===== src/rtl/uart_pkg.sv =====
// Shared UART definitions used by uart_tx and uart_rx.
//   uart_state_e : frame FSM state encoding (IDLE, START, DATA, STOP)
//   UART_BIT_CLK : default number of clk cycles per serial bit
package uart_pkg;

    typedef enum logic [1:0] {
        IDLE  = 2'd0,
        START = 2'd1,
        DATA  = 2'd2,
        STOP  = 2'd3
    } uart_state_e;

    localparam int UART_BIT_CLK = 87;

endpackage


===== src/rtl/sync_2ff.sv =====
// Two-flop synchroniser for a single asynchronous bit.
// Ports:
//   clk   : destination clock
//   reset : synchronous active-high clear (both flops to 0)
//   d     : asynchronous input
//   q     : synchronised output, lags d by two clk cycles
module sync_2ff (
    input  logic clk,
    input  logic reset,
    input  logic d,
    output logic q
);

    logic meta_r;
    logic sync_r;

    // Two-stage capture chain; the first stage may go metastable.
    always_ff @(posedge clk) begin
        if (reset) begin
            meta_r <= 1'b0;
            sync_r <= 1'b0;
        end else begin
            meta_r <= d;
            sync_r <= meta_r;
        end
    end

    assign q = sync_r;

endmodule


===== src/rtl/uart_tx.sv =====
// UART transmitter: 8 data bits, LSB first, no parity, 1 or 2 stop bits,
// with cts flow control that gates only the start of a frame.
// Parameters:
//   BIT_CLK   : clk cycles per serial bit (2..255)
//   STOP_BITS : stop bits per frame (1 or 2)
// Ports:
//   clk      : system clock, rising edge
//   reset    : synchronous active-high reset
//   txdata   : byte to send, sampled only on the accept cycle
//   tx_valid : txdata is valid this cycle
//   tx_ready : a byte can be accepted this cycle
//   cts      : asynchronous clear-to-send, 1 = send allowed
//   txd      : registered serial line, idle high
//   busy     : a frame is in progress
module uart_tx
    import uart_pkg::*;
#(
    parameter int BIT_CLK   = UART_BIT_CLK,
    parameter int STOP_BITS = 1
) (
    input  logic       clk,
    input  logic       reset,
    input  logic [7:0] txdata,
    input  logic       tx_valid,
    output logic       tx_ready,
    input  logic       cts,
    output logic       txd,
    output logic       busy
);

    localparam int                CNT_W     = (BIT_CLK > 1) ? $clog2(BIT_CLK) : 1;
    localparam logic [CNT_W-1:0]  CNT_LAST  = CNT_W'(BIT_CLK - 1);
    localparam logic [CNT_W-1:0]  CNT_ZERO  = {CNT_W{1'b0}};
    localparam logic [CNT_W-1:0]  CNT_ONE   = CNT_W'(1);
    localparam logic [2:0]        STOP_LAST = 3'(STOP_BITS - 1);

    uart_state_e      state_r, state_s;
    logic [CNT_W-1:0] cnt_r, cnt_s;
    logic [2:0]       bit_idx_r, bit_idx_s;
    logic [7:0]       shreg_r, shreg_s;
    logic             txd_r, txd_s;
    logic             busy_r, busy_s;
    logic             cts_s;
    logic             bit_end_s;
    logic             accept_s;

    sync_2ff u_cts_sync (
        .clk   (clk),
        .reset (reset),
        .d     (cts),
        .q     (cts_s)
    );

    assign tx_ready  = (state_r == IDLE) && cts_s;
    assign accept_s  = tx_valid && tx_ready;
    assign bit_end_s = (cnt_r == CNT_LAST);

    // Next-state, bit-period counter, bit index and shift register.
    // In STOP the bit index counts stop bits instead of data bits.
    always_comb begin
        state_s   = state_r;
        cnt_s     = bit_end_s ? CNT_ZERO : (cnt_r + CNT_ONE);
        bit_idx_s = bit_idx_r;
        shreg_s   = shreg_r;
        case (state_r)
            IDLE: begin
                cnt_s = CNT_ZERO;
                if (accept_s) begin
                    state_s   = START;
                    shreg_s   = txdata;
                    bit_idx_s = 3'd0;
                end else begin
                    state_s = IDLE;
                end
            end
            START: begin
                if (bit_end_s) begin
                    state_s = DATA;
                end else begin
                    state_s = START;
                end
            end
            DATA: begin
                if (bit_end_s) begin
                    if (bit_idx_r == 3'd7) begin
                        state_s   = STOP;
                        bit_idx_s = 3'd0;
                    end else begin
                        bit_idx_s = bit_idx_r + 3'd1;
                        shreg_s   = {1'b0, shreg_r[7:1]};
                    end
                end else begin
                    state_s = DATA;
                end
            end
            STOP: begin
                if (bit_end_s) begin
                    if (bit_idx_r == STOP_LAST) begin
                        state_s   = IDLE;
                        bit_idx_s = 3'd0;
                    end else begin
                        bit_idx_s = bit_idx_r + 3'd1;
                    end
                end else begin
                    state_s = STOP;
                end
            end
            default: begin
                state_s   = IDLE;
                cnt_s     = CNT_ZERO;
                bit_idx_s = 3'd0;
            end
        endcase
    end

    // Line level and busy derived from the next state so the registered
    // outputs line up with the state register cycle for cycle.
    always_comb begin
        txd_s = 1'b1;
        case (state_s)
            START:   txd_s = 1'b0;
            DATA:    txd_s = shreg_s[0];
            IDLE:    txd_s = 1'b1;
            STOP:    txd_s = 1'b1;
            default: txd_s = 1'b1;
        endcase
        busy_s = (state_s != IDLE);
    end

    // State and datapath registers with synchronous reset.
    always_ff @(posedge clk) begin
        if (reset) begin
            state_r   <= IDLE;
            cnt_r     <= CNT_ZERO;
            bit_idx_r <= 3'd0;
            shreg_r   <= 8'h00;
            txd_r     <= 1'b1;
            busy_r    <= 1'b0;
        end else begin
            state_r   <= state_s;
            cnt_r     <= cnt_s;
            bit_idx_r <= bit_idx_s;
            shreg_r   <= shreg_s;
            txd_r     <= txd_s;
            busy_r    <= busy_s;
        end
    end

    assign txd  = txd_r;
    assign busy = busy_r;

endmodule


===== config.mk =====
export PLATFORM = asap7
export DESIGN_NAME = uart_tx
export DESIGN_NICKNAME = d
export VERILOG_FILES = /design/src/rtl/uart_pkg.sv /design/src/rtl/sync_2ff.sv /design/src/rtl/uart_tx.sv
export SDC_FILE = /design/constraint.sdc
export NUM_CORES = 1
export LEC_CHECK = 0
export BUFFER_PORTS_ARGS = -buffer_cell BUFx2_ASAP7_75t_R
export CORE_UTILIZATION = 46
export CORNER = BC
export CTS_CLUSTER_SIZE = 30
export DETAILED_ROUTE_END_ITERATION = 10
export HOLD_SLACK_MARGIN = 2.0
export PLACE_DENSITY = 0.67
export REMOVE_ABC_BUFFERS = 1
export SYNTH_ARGS = -nofsm -noshare
export SYNTH_HDL_FRONTEND = slang
export SYNTH_SLANG_ARGS = --single-unit

===== constraint.sdc =====
# times in ps, capacitances in fF
create_clock -name clk -period 320 [get_ports clk]
set_clock_uncertainty 15 [all_clocks]
set_input_delay 64 -clock clk [delete_from_list [all_inputs] [get_ports clk]]
set_output_delay 64 -clock clk [all_outputs]
set_load 0.5 [all_outputs]

### Yosys cells after proc, flatten, opt, wreduce, memory -nomap -nowiden

Cells that the tools add are included.

| operators by class | value |
|---|---|
| add/sub/neg operators | 2 |
| equal/unequal tests | 12 |
| multiplexer cells | 18 |
| reduce and logical (&&, ||, !) cells | 12 |

Operators with widths:

| cell | count |
|---|---|
| two-way mux 8 bit | 3 |
| one-hot mux 8 bit (2 select lines) | 1 |
| two-way mux 3 bit | 5 |
| two-way mux 2 bit | 5 |
| one-hot mux 3 bit (3 select lines) | 1 |
| equality test 2 bit, second input constant | 4 |
| inequality test 2 bit, second input constant | 4 |
| one-hot mux 2 bit (4 select lines) | 1 |
| AND reduction 4 bit | 2 |
| adder 7 x 1 -> 7 bit, second input constant | 1 |
| equality test 7 bit, second input constant | 1 |
| equality test 2 x 1 -> 1 bit, second input constant | 2 |
| zero test 2 bit | 2 |
| nonzero test 2 bit | 2 |
| adder 3 x 1 -> 3 bit, second input constant | 1 |
| equality test 3 bit, second input constant | 1 |
| zero test 3 bit | 1 |
| one-hot mux 1 bit (3 select lines) | 1 |
| nonzero test 3 bit | 1 |
| OR reduction 3 bit | 1 |
| logical AND 1 bit | 2 |
| OR reduction 2 bit | 1 |
| two-way mux 1 bit | 1 |

| word-level totals | value |
|---|---|
| flip-flop bits (word level) | 24 |
| bits of input ports | 12 |
| output and inout bits | 3 |
| word-level logic and storage cells | 53 |

### Longest topological paths before layout

Gate-level depths: netlist of run 1.

| logic depth | value |
|---|---|
| depth after elaboration | 8 |
| mapped depth | 7 |

### By module

Synthesis of run 1 repeated with hierarchy kept, for this count alone.

| unflattened totals | value |
|---|---|
| cells, all modules | 141 |
| area total of the unflattened synthesis | 18.677 µm² |

By module, submodules not included:

| module | instances | cells each | area an instance (µm²) | seq. area each (µm²) |
|---|---|---|---|---|
| uart_tx | 1 | 135 | 17.758 | 6.415 |
| sync_2ff | 1 | 6 | 0.919 | 0.583 |

### Least setup slack after synthesis of run 1

No wires, ideal clock.

| timing | value |
|---|---|
| kind | input to register |
| start | input port tx_valid |
| end | register txd_r, in the netlist txd |
| arrival | 166.9 ps |
| required time | 290.0 ps |
| setup slack | 123.0 ps |
| cell stages on the path | 5 |
| cell sequence | AND4x1 > BUFx2 > AO221x2 > OR2x2 > OA22x2 |

| on the way | value |
|---|---|
| cells in the longest elaborated chain, start to end | 6 |

RTL lines:

| element | line | text |
|---|---|---|
| start: declaration | uart_tx.sv:24 | `input logic tx_valid,` |
| logical AND 1 bit * | uart_tx.sv:55 | `assign accept_s = tx_valid && tx_ready;` |
| two-way mux 1 bit | uart_tx.sv:68 | `if (accept_s) begin` |
| one-hot mux 2 bit (4 select lines) | uart_tx.sv:65 | `case (state_r)` |
| equality test 2 bit / zero test 2 bit (equally long branches) | uart_tx.sv:120 | `case (state_s)` |
| OR reduction 2 bit (no source line) | -- |  |
| one-hot mux 1 bit (3 select lines) * | uart_tx.sv:120 |  |
| end signal: assignment | uart_tx.sv:144 | `txd_r <= txd_s;` |
| end: declaration | uart_tx.sv:41 | `logic txd_r, txd_s;` |

Mark *: on every way between the ends. The rest lies on a longest branch, timed or not. The select of a mux whose other input is x is not followed.
A chain may end at the register's enable or synchronous reset.

### Worst setup path in the final report of run 1

| timing | value |
|---|---|
| start | register state_r[1] |
| end | register shreg_r[3] |

| on the way | value |
|---|---|
| cells in the longest elaborated chain, start to end | 5 |

RTL lines:

| element | line | text |
|---|---|---|
| start: declaration | uart_tx.sv:37 | `uart_state_e state_r, state_s;` |
| start signal: assignment | uart_tx.sv:140 | `state_r <= state_s;` |
| zero test 2 bit | uart_tx.sv:54, uart_tx.sv:65 |  |
| logical AND 1 bit | uart_tx.sv:54 | `assign tx_ready = (state_r == IDLE) && cts_s;` |
| logical AND 1 bit | uart_tx.sv:55 |  |
| inequality test 2 bit (no source line) | -- |  |
| AND reduction 4 bit (no source line) | -- |  |
| end signal: assignment | uart_tx.sv:143 | `shreg_r <= shreg_s;` |
| end: declaration | uart_tx.sv:40 | `logic [7:0] shreg_r, shreg_s;` |

Several ways; a longest one is shown, not always the timed one.

==> results of run 1 <==
-- final cells by class --
| cell class | instances | area [sq um] | area share |
|---|---|---|---|
| clock buffer | 4 | 0.335 | 0.0174 |
| inverter | 22 | 0.977 | 0.0506 |
| tap | 44 | 1.28 | 0.0665 |
| timing repair buffer | 14 | 1.02 | 0.0529 |
| multi-input combinational | 84 | 8.69 | 0.450 |
| sequential | 24 | 7.00 | 0.363 |
-- power by group through the flow --
| stage | clock network, mW | registers (mW) | logic (mW) |
|---|---|---|---|
| after global placement | 0 | 0.120 | 0.0128 |
| after floorplan | 0 | 0.120 | 0.00786 |
| after global routing | 0.0585 | 0.116 | 0.0136 |
| final | 0.0543 | 0.116 | 0.0130 |
| after detailed placement | 0 | 0.120 | 0.0130 |
| after CTS | 0.0556 | 0.116 | 0.0130 |
-- worst max-delay path, delay by kind of cell (launching register included) --
kind | cells | cell delay [ps]
flops | 1 | 65
simple gates | 3 | 61
buf+inv | 1 | 23
compound gates | 2 | 49
-- flip-flops by register name (all words and copies together) (netlist names) --
name	cells
shreg_r	8
cnt_r	7
bit_idx_r	3
state_r	2
busy	1
txd	1
u_cts_sync.meta_r	1
u_cts_sync.q	1
-- cell families after synthesis --
| family | synth area share |
|---|---|
| XOR/XNOR | 0.0187 |
| buffers and inverters | 0.0866 |
| AO/OA/AOI/OAI | 0.196 |
| flip-flops | 0.407 |
| AND/OR/NAND/NOR | 0.291 |
-- final timing paths --
kind | to | startpoint
worst min-delay path | u_cts_sync.q$_SDFF_PP0_ | u_cts_sync.meta_r$_SDFF_PP0_
worst max-delay path | shreg_r[3]$_SDFFE_PP0P_ | state_r[1]$_SDFF_PP0_
worst max register to register | shreg_r[3]$_SDFFE_PP0P_ | state_r[1]$_SDFF_PP0_
worst min register to register | u_cts_sync.q$_SDFF_PP0_ | u_cts_sync.meta_r$_SDFF_PP0_
-- per-layer routing --
metal | track usage | up-vias | routed length (um)
M1 | - | 485 | -
M2 | 0.113 | 602 | 111
M4 | 0.0225 | 11 | 25
M5 | 0.0203 | 0 | 9
M6 | 0 | 0 | 0
M7 | 0 | - | 0
M3 | 0.0999 | 53 | 121
-- through the flow --
stage               instance area, sq um  setup slack [ps]
floorplan                           16.7               110
finish                              19.3              98.1
global route                        19.3              91.7
global placement                    19.0              94.3
CTS                                 19.3              98.9
detailed placement                  19.0              91.6
-- cells in the final DEF (no fill, tap or decap), types with 3 or more instances in the layout --
| cell | n |
|---|---|
| DFFHQNx1 | 24 |
| AND2x2 | 8 |
| AND3x1 | 8 |
| OR3x1 | 5 |
| INVx1 | 21 |
| OR4x1 | 3 |
| NAND2x1 | 6 |
| BUFx2 | 17 |
| AO32x1 | 7 |
| NOR2x1 | 10 |
| OA21x2 | 8 |
| AO21x1 | 5 |
| OR2x2 | 4 |
==> impl_metrics.json, run 1 <==
{
  "status": "finished, final reports clean",
  "dieArea_sq_um": 65.8,
  "cts.sinks": 24,
  "final_nets": 161,
  "drv_slew": 0,
  "rows": 22,
  "fin_crit_sh": 0.693,
  "fp.dieH_um": 8.11,
  "yosys_warnings": 1,
  "totalWireLength_um": 267,
  "finalSetupViolations": 0,
  "synth_seq_cells": 24,
  "regToRegSetupSlack_ps": 98,
  "cap_viol_max_count": 0,
  "rr_worst_depth": 6,
  "crit_path_end_kind": "flip-flop",
  "antennaDiodeCount": 0,
  "start_kind": "flip-flop",
  "start_util": 0.478,
  "cellLeakagePower_nw": 11.7,
  "grt_util_all_layers": 0.0521,
  "fin_hold_ws_ps": 19.2,
  "grt_pass1_wl_um": 448,
  "root_buffer": "BUFx2",
  "clk_path_buf_depth": 2,
  "final-hold-violation-count": 0,
  "worstPathRequired_ps": 334,
  "cts_tree": "done",
  "fin_util": 0.537,
  "synth_cell_types": 32,
  "p_comb_frac": 0.071,
  "wl_per_cell_um": 1.39,
  "yosys.area.top_type": "DFFHQNx1",
  "power_density_nw_per_um2": 9490,
  "cts_resized": 0,
  "cts_htree_levels": 1,
  "async_reset_ff_frac": 0,
  "switching_share": 0.225,
  "hold_path.class": "flip-flop to flip-flop",
  "dpl.cell_count": 188,
  "netlist_area_sq_um": 17.2,
  "drive_gt1_frac": 0.338,
  "crit_chain": "INVx1, AND2x2, AND3x4, AO21x1, NOR2x1, OA21x2",
  "intPower_uw": 142,
  "crit_path_max_fanout": 11,
  "via_per_inst": 5.99,
  "holdPathStages": 1,
  "path_class": "flip-flop to flip-flop",
  "fin_crit_ps": 222,
  "overflow": 0,
  "arrival_ps": 236,
  "synthFlopType": "DFFHQNx1",
  "cpMaxStageDelayCell": "DFFHQNx1",
  "place.port_buffers": 14,
  "pwr-share-seq": 0.633,
  "cts.clk_slew.worst_paths_ps": 29,
  "p_clk_frac": 0.297,
  "place_congestion": 0.479,
  "grt_pass1_vias": 1115,
  "yosysTopAreaCellShare": 0.407,
  "hpwl_um": 208,
  "holdBufCountCts": 0,
  "syn_inst": 135,
  "ant_nets": 0,
  "synthTopCellsByArea": "DFFHQNx1, INVx1, NOR2x1",
  "tns_ps": 0,
  "area_growth_pct": 12.4,
  "pin_count": 15,
  "post_cts.repair.setup_buffers": 0,
  "clock.fmax_ghz": 4.51,
  "drt_iter0_drc": 40,
  "rsz0062_at_grt": "no",
  "syn_avg_cell_area_sq_um": 0.127,
  "grt_max_degree": 14,
  "yosysMostFrequentCell": "DFFHQNx1",
  "stdcell_count": 192,
  "die_w_um": 8.11,
  "cp_slowest_stage_delay_ps": 65,
  "drtPass1Iterations": 3,
  "p_switching_uw": 41.2,
  "vias": 1151,
  "tightest_slew_ps": 60.2,
  "worst_slew_margin_rel": 0.812,
  "coreArea_sq_um": 35.9,
  "drcViolationCount": 0,
  "peakVddDrop_uv": 2530,
  "clock_latency_ps": 36,
  "n_fill_cell": 196,
  "power.total_uw": 183,
  "yosysSeqAreaShare": 0.407,
  "synth_common_cells": "DFFHQNx1, INVx1, NOR2x1",
  "numCtsBuffers": 3
}
No activity file was read; power rests on OpenSTA's default activity.
==> run 2: changes to the inputs <==
- clock period: 320 -> 210 ps (I/O delays scaled with it)
==> run 2 against run 1 <==
Net effect: global-route usage up 0.36 points; non-clock buffer count increased by 11; final cell count grew 5.7%; design area up 4.7%; die area unchanged; routed wire length grew 3.4%; power increased by 50%.
==> impl_metrics.json, run 2 (same netlist as run 1, synthesis figures left out) <==
{
  "status": "finished, final reports clean",
  "ant_nets": 0,
  "cts.sinks": 24,
  "arrival_ps": 213,
  "path_class": "flip-flop to flip-flop",
  "wl_per_cell_um": 1.36,
  "final_nets": 172,
  "totalWireLength_um": 276,
  "tightest_slew_ps": 49.0,
  "grt_pass1_vias": 1166,
  "worst_slew_margin_rel": 0.847,
  "start_kind": "flip-flop",
  "root_buffer": "BUFx2",
  "drcViolationCount": 0,
  "pin_count": 15,
  "cts_resized": 0,
  "start_util": 0.478,
  "drtPass1Iterations": 2,
  "cp_slowest_stage_delay_ps": 47,
  "grt_max_degree": 15,
  "post_cts.repair.setup_buffers": 0,
  "drt-m2-wl_um": 119,
  "cts_htree_levels": 1,
  "finalSetupViolations": 0,
  "fp.dieH_um": 8.11,
  "cap_viol_max_count": 0,
  "rsz0062_at_grt": "no",
  "n_fill_cell": 195,
  "setup.worst_path.end": "txd$_SDFF_PP1_",
  "place_congestion": 0.487,
  "fin_crit_sh": 0.946,
  "overflow": 0,
  "cp-startpoint": "cnt_r[4]$_SDFF_PP0_",
  "wl_m3_um": 123,
  "topRoutingLayerUsed": "M5",
  "grt_util_all_layers": 0.0557,
  "crit_path_end_kind": "flip-flop",
  "drt_iter0_drc": 23,
  "via_per_inst": 5.97,
  "clk_path_buf_depth": 2,
  "coreArea_sq_um": 35.9,
  "final_common_cell": "DFFHQNx1",
  "crit_chain": "INVx1, AND4x2, AND3x4, AO221x2, OR2x2, OA22x2",
  "ff_latch_area_sq_um": 7.00,
  "vias": 1211,
  "regToRegSetupSlack_ps": 11,
  "wl_m4_um": 22,
  "top_register": "shreg_r",
  "power_density_nw_per_um2": 13600,
  "worstPathRequired_ps": 224,
  "final-hold-violation-count": 0,
  "hold_path.class": "input pin to flip-flop",
  "hpwl_um": 214,
  "drv_slew": 0,
  "numCtsBuffers": 3,
  "peakVddDrop_uv": 4150,
  "r2r_start": "cnt_r[4]$_SDFF_PP0_",
  "dieArea_sq_um": 65.8,
  "cpMaxStageDelayCell": "DFFHQNx1",
  "drive_gt1_frac": 0.384,
  "rows": 22,
  "place.port_buffers": 14,
  "clock.fmax_ghz": 5.03,
  "grt_pass1_wl_um": 472,
  "cts_tree": "done",
  "reg2reg_to": "txd$_SDFF_PP1_",
  "multiInputGateArea_sq_um": 8.69,
  "largest_register_ffs": 8,
  "die_w_um": 8.11,
  "layout_common_cells": "DFFHQNx1, INVx1, BUFx2, NOR2x1, BUFx3",
  "tns_ps": 0,
  "reg_top3": "shreg_r (8), cnt_r (7), bit_idx_r (3)",
  "power.total_uw": 276,
  "cellLeakagePower_nw": 13.0,
  "rr_worst_depth": 6,
  "area_growth_pct": 17.7,
  "antennaDiodeCount": 0,
  "clock_latency_ps": 38,
  "cts.clk_slew.worst_paths_ps": 32,
  "crit_path_max_fanout": 8,
  "fin_crit_ps": 199
}
## run 2: cell types whose count changed in the layout (fill, tap and decap cells not counted), sizes merged
| cell | previous run | this run |
|---|---|---|
| INV | 22 | 23 |
| BUF | 18 | 28 |
## run 2: routing by layer
layer | vias to the layer above | track usage
M7 | - | 0
M6 | 0 | 0
M5 | 0 | 0.0269
M4 | 12 | 0.0225
M3 | 47 | 0.102
M2 | 645 | 0.124
M1 | 507 | -
## run 2: critical path, delay by kind of cell (launching register included)
kind | cells | cell delay [ps]
buffers and inverters | 1 | 9
AO/OA/AOI/OAI | 2 | 44
flip-flops | 1 | 47
AND/OR/NAND/NOR | 3 | 76
## run 2: layout make-up
type                    instances  area share
repair buffers                 25      0.0974
clock buffers                   3      0.0108
inverters                      22      0.0483
clock inverters                 1     0.00361
multi-input cells              84       0.430
well taps                      44      0.0635
flip-flops and latches         24       0.346
## run 2: timing repair
item | CTS | global route
endpoints found under the setup margin | 0 | 0
hold endpoints to repair | 1 | 0
hold buffers | 1 | 0
## run 2: worst min-delay path by stage
stage                                             from                         to  slack, ps  cells past startpoint
after floorplan           u_cts_sync.meta_r$_SDFF_PP0_    u_cts_sync.q$_SDFF_PP0_         17                      1
after global placement    u_cts_sync.meta_r$_SDFF_PP0_    u_cts_sync.q$_SDFF_PP0_         18                      1
after detailed placement  u_cts_sync.meta_r$_SDFF_PP0_    u_cts_sync.q$_SDFF_PP0_         19                      1
after CTS                                        reset  bit_idx_r[1]$_SDFFE_PP0P_          3                      2
after global routing                             reset  bit_idx_r[1]$_SDFFE_PP0P_          2                      2
final                                            reset  bit_idx_r[2]$_SDFFE_PP0P_          3                      2
## run 2: power breakdown
group / internal [mW] / switching, mW / total [mW]
sequential: 0.175 / 0.00173 / 0.177
clock: 0.0225 / 0.0552 / 0.0776
combinational: 0.0118 / 0.00956 / 0.0214
## run 2: per-stage QoR
step	setup WS (ps)	instances	utilization	area, sq um	hold slack [ps]
floorplan	0.125	130	-	16.7	17.4
CTS	10.5	203	0.563	20.2	3.11
global route	6.24	203	0.563	20.2	2.01
global placement	13.5	198	0.552	19.8	18.1
detailed placement	11.8	198	0.552	19.8	18.6
finish	11.3	203	0.563	20.2	2.73
==> run 3: changes to the inputs <==
- CORE_MARGIN: not set -> 1
- SYNTH_HIERARCHICAL: not set -> 1
- SYNTH_MINIMUM_KEEP_SIZE: not set -> 0
==> run 3 against run 2 <==
Net effect: register-to-register slack got worse by 2 ps; synthesized area rose by 8.7%; sequential share of layout area fell by 2.2 points; design area is 6.7% higher; critical path type unchanged; routed wire length is 4.7% higher; core utilization fell by 1.3 points; critical path depth is the same; synthesized cell count increased by 4.4%.
==> impl_metrics.json, run 3 <==
{
  "coreArea_sq_um": 39.2,
  "finalSetupViolations": 0,
  "largest_register_ffs": 8,
  "root_buffer": "BUFx2",
  "cts_tree": "done",
  "worstPathRequired_ps": 224,
  "ant_nets": 0,
  "top_register": "shreg_r",
  "cts.clk_slew.worst_paths_ps": 32,
  "reg_top3": "shreg_r (8), cnt_r (7), bit_idx_r (3)",
  "synthSimpleGateAreaFrac": 0.340,
  "place.port_buffers": 14,
  "cp_slowest_stage_delay_ps": 52,
  "pin_count": 15,
  "via_per_inst": 5.87,
  "drv_slew": 0,
  "yosysMostFrequentCell": "DFFHQNx1",
  "power.total_uw": 281,
  "reg2reg_to": "shreg_r[3]$_SDFFE_PP0P_",
  "antennaDiodeCount": 0,
  "fin_crit_ps": 200,
  "grt_max_degree": 15,
  "start_kind": "flip-flop",
  "crit_path_max_fanout": 7,
  "dieArea_sq_um": 70.1,
  "rsz0062_at_grt": "no",
  "power_density_nw_per_um2": 13000,
  "drt_iter0_drc": 22,
  "fp.dieH_um": 8.37,
  "min_to": "txd$_SDFF_PP1_",
  "synthTopCellsByArea": "DFFHQNx1, OA21x2, NAND2x1",
  "netlist_area_sq_um": 18.7,
  "drtPass1Iterations": 2,
  "yosys.area_share.adder": 0,
  "area_growth_pct": 15.5,
  "arrival_ps": 214,
  "peakVddDrop_uv": 3280,
  "regToRegSetupSlack_ps": 10,
  "p_comb_frac": 0.095,
  "yosysSeqAreaShare": 0.375,
  "holdPathStages": 3,
  "cpMaxStageDelayCell": "DFFHQNx1",
  "totalWireLength_um": 289,
  "yosys.area.top_type": "DFFHQNx1",
  "synth_seq_cells": 24,
  "critPathTopFamily": "simple AND/OR/NAND/NOR gates",
  "p_clk_frac": 0.277,
  "pwr-share-seq": 0.628,
  "synth_cell_types": 35,
  "hold_path.class": "input pin to flip-flop",
  "path_class": "flip-flop to flip-flop",
  "drive_gt1_frac": 0.451,
  "vias": 1232,
  "synth_xor_area_frac": 0.0172,
  "cellLeakagePower_nw": 14.2,
  "grt_pass1_wl_um": 501,
  "p_switching_uw": 70.4,
  "numCtsBuffers": 3,
  "synth-compound-area-share": 0.191,
  "place_congestion": 0.505,
  "drcViolationCount": 0,
  "tightest_slew_ps": 50.1,
  "intPower_uw": 211,
  "n_fill_cell": 211,
  "final-hold-violation-count": 0,
  "overflow": 0,
  "cap_viol_max_count": 0,
  "final_common_cell": "DFFHQNx1",
  "clock.fmax_ghz": 4.99,
  "min_from": "reset",
  "synth_common_cells": "DFFHQNx1, INVx1, NAND2x1, OA21x2, AND2x2",
  "syn_inst": 141,
  "syn_avg_cell_area_sq_um": 0.132,
  "layout_common_cells": "DFFHQNx1, BUFx2, INVx1, NAND2x1, OA21x2",
  "hpwl_um": 226,
  "grt_pass1_vias": 1234,
  "cts_htree_levels": 1,
  "wl_per_cell_um": 1.38,
  "switching_share": 0.250,
  "fin_crit_sh": 0.955,
  "die_w_um": 8.37,
  "async_reset_ff_frac": 0,
  "fin_hold_ws_ps": 10.5,
  "crit_path_end_kind": "flip-flop",
  "start_util": 0.476,
  "cts.sinks": 24,
  "final_nets": 177,
  "tns_ps": 0,
  "status": "finished, final reports clean",
  "worst_slew_margin_rel": 0.843,
  "yosys_warnings": 33,
  "yosysTopAreaCellShare": 0.375,
  "grt_util_all_layers": 0.0574,
  "rows": 23,
  "crit_chain": "INVx1, OR4x1, OR4x1, OA21x2, OA21x2, NOR2x2",
  "clk_path_buf_depth": 2,
  "synthFlopType": "DFFHQNx1",
  "synth_comb_area_leader": "simple AND/OR/NAND/NOR gates",
  "clock_latency_ps": 37,
  "path_buf_inv": 1,
  "r2r_start": "cnt_r[3]$_SDFF_PP0_",
  "rr_worst_depth": 6
}
run 3: cell types whose count changed after synthesis, moves of 5 or more:
cell | before | now
AO32x1 | 7 | 1
NOR2x2 | 0 | 7
NOR2x1 | 10 | 4
INVx1 | 21 | 15
OA21x2 | 8 | 13
NAND2x1 | 6 | 13
run 3: layout make-up:
| cell class | instances | area, sq um | area share |
|---|---|---|---|
| Multi-Input combinational cell | 94 | 10.2 | 0.475 |
| Sequential cell | 24 | 7.00 | 0.325 |
| Timing Repair Buffer | 23 | 1.79 | 0.0832 |
| Tap cell | 46 | 1.34 | 0.0622 |
| Inverter | 19 | 0.904 | 0.0419 |
| Clock buffer | 3 | 0.219 | 0.0101 |
| Clock inverter | 1 | 0.0729 | 0.00338 |
run 3: kinds of logic after synthesis:
group	after synthesis
buffers and inverters	23
AND/OR/NAND/NOR	61
flip-flops	24
XOR/XNOR	2
AO/OA/AOI/OAI	31
run 3: through the flow:
stage	area, sq um	utilization	worst slack (ps)	cells
after floorplan	18.1	-	6.74	137
after global placement	21.2	0.540	10.0	205
after detailed placement	21.2	0.540	8.40	205
after CTS	21.6	0.550	9.23	210
after global routing	21.6	0.550	5.97	210
final	21.6	0.550	9.53	210
run 3: timing repair:
action	CTS	global route
gates resized for setup	0	0
hold endpoints to repair	1	0
setup buffers	0	0
hold buffers	1	0
run 3: power by group through the flow:
stage | logic (mW) | clock network, mW | registers [mW]
floorplan | 0.0151 | 0 | 0.183
CTS | 0.0269 | 0.0795 | 0.177
detailed placement | 0.0264 | 0 | 0.183
global route | 0.0278 | 0.0837 | 0.177
global placement | 0.0262 | 0 | 0.184
finish | 0.0267 | 0.0778 | 0.177
run 3: worst max path at each step:
| stage | depth (start not counted) | to | startpoint |
|---|---|---|---|
| floorplan | 6 | txd$_SDFF_PP1_ | state_r[1]$_SDFF_PP0_ |
| global placement | 6 | busy$_SDFF_PP0_ | cnt_r[6]$_SDFF_PP0_ |
| detailed placement | 6 | busy$_SDFF_PP0_ | cnt_r[6]$_SDFF_PP0_ |
| CTS | 6 | busy$_SDFF_PP0_ | cnt_r[6]$_SDFF_PP0_ |
| global route | 6 | busy$_SDFF_PP0_ | cnt_r[6]$_SDFF_PP0_ |
| finish | 6 | shreg_r[3]$_SDFFE_PP0P_ | cnt_r[3]$_SDFF_PP0_ |
run 3: worst register-to-register path, delay by kind of cell (launching register included):
| kind | cells | stage delay [ps] |
|---|---|---|
| AOI/OAI and AO/OA | 2 | 38 |
| buffers and inverters | 1 | 9 |
| DFF | 1 | 52 |
| and+or+nand+nor | 3 | 79 |
run 3: metal layers:
metal | wire (um) | global-route usage
M5 | 14 | 0.0292
M7 | 0 | 0
M3 | 138 | 0.115
M4 | 18 | 0.0151
M2 | 118 | 0.121
M6 | 0 | 0
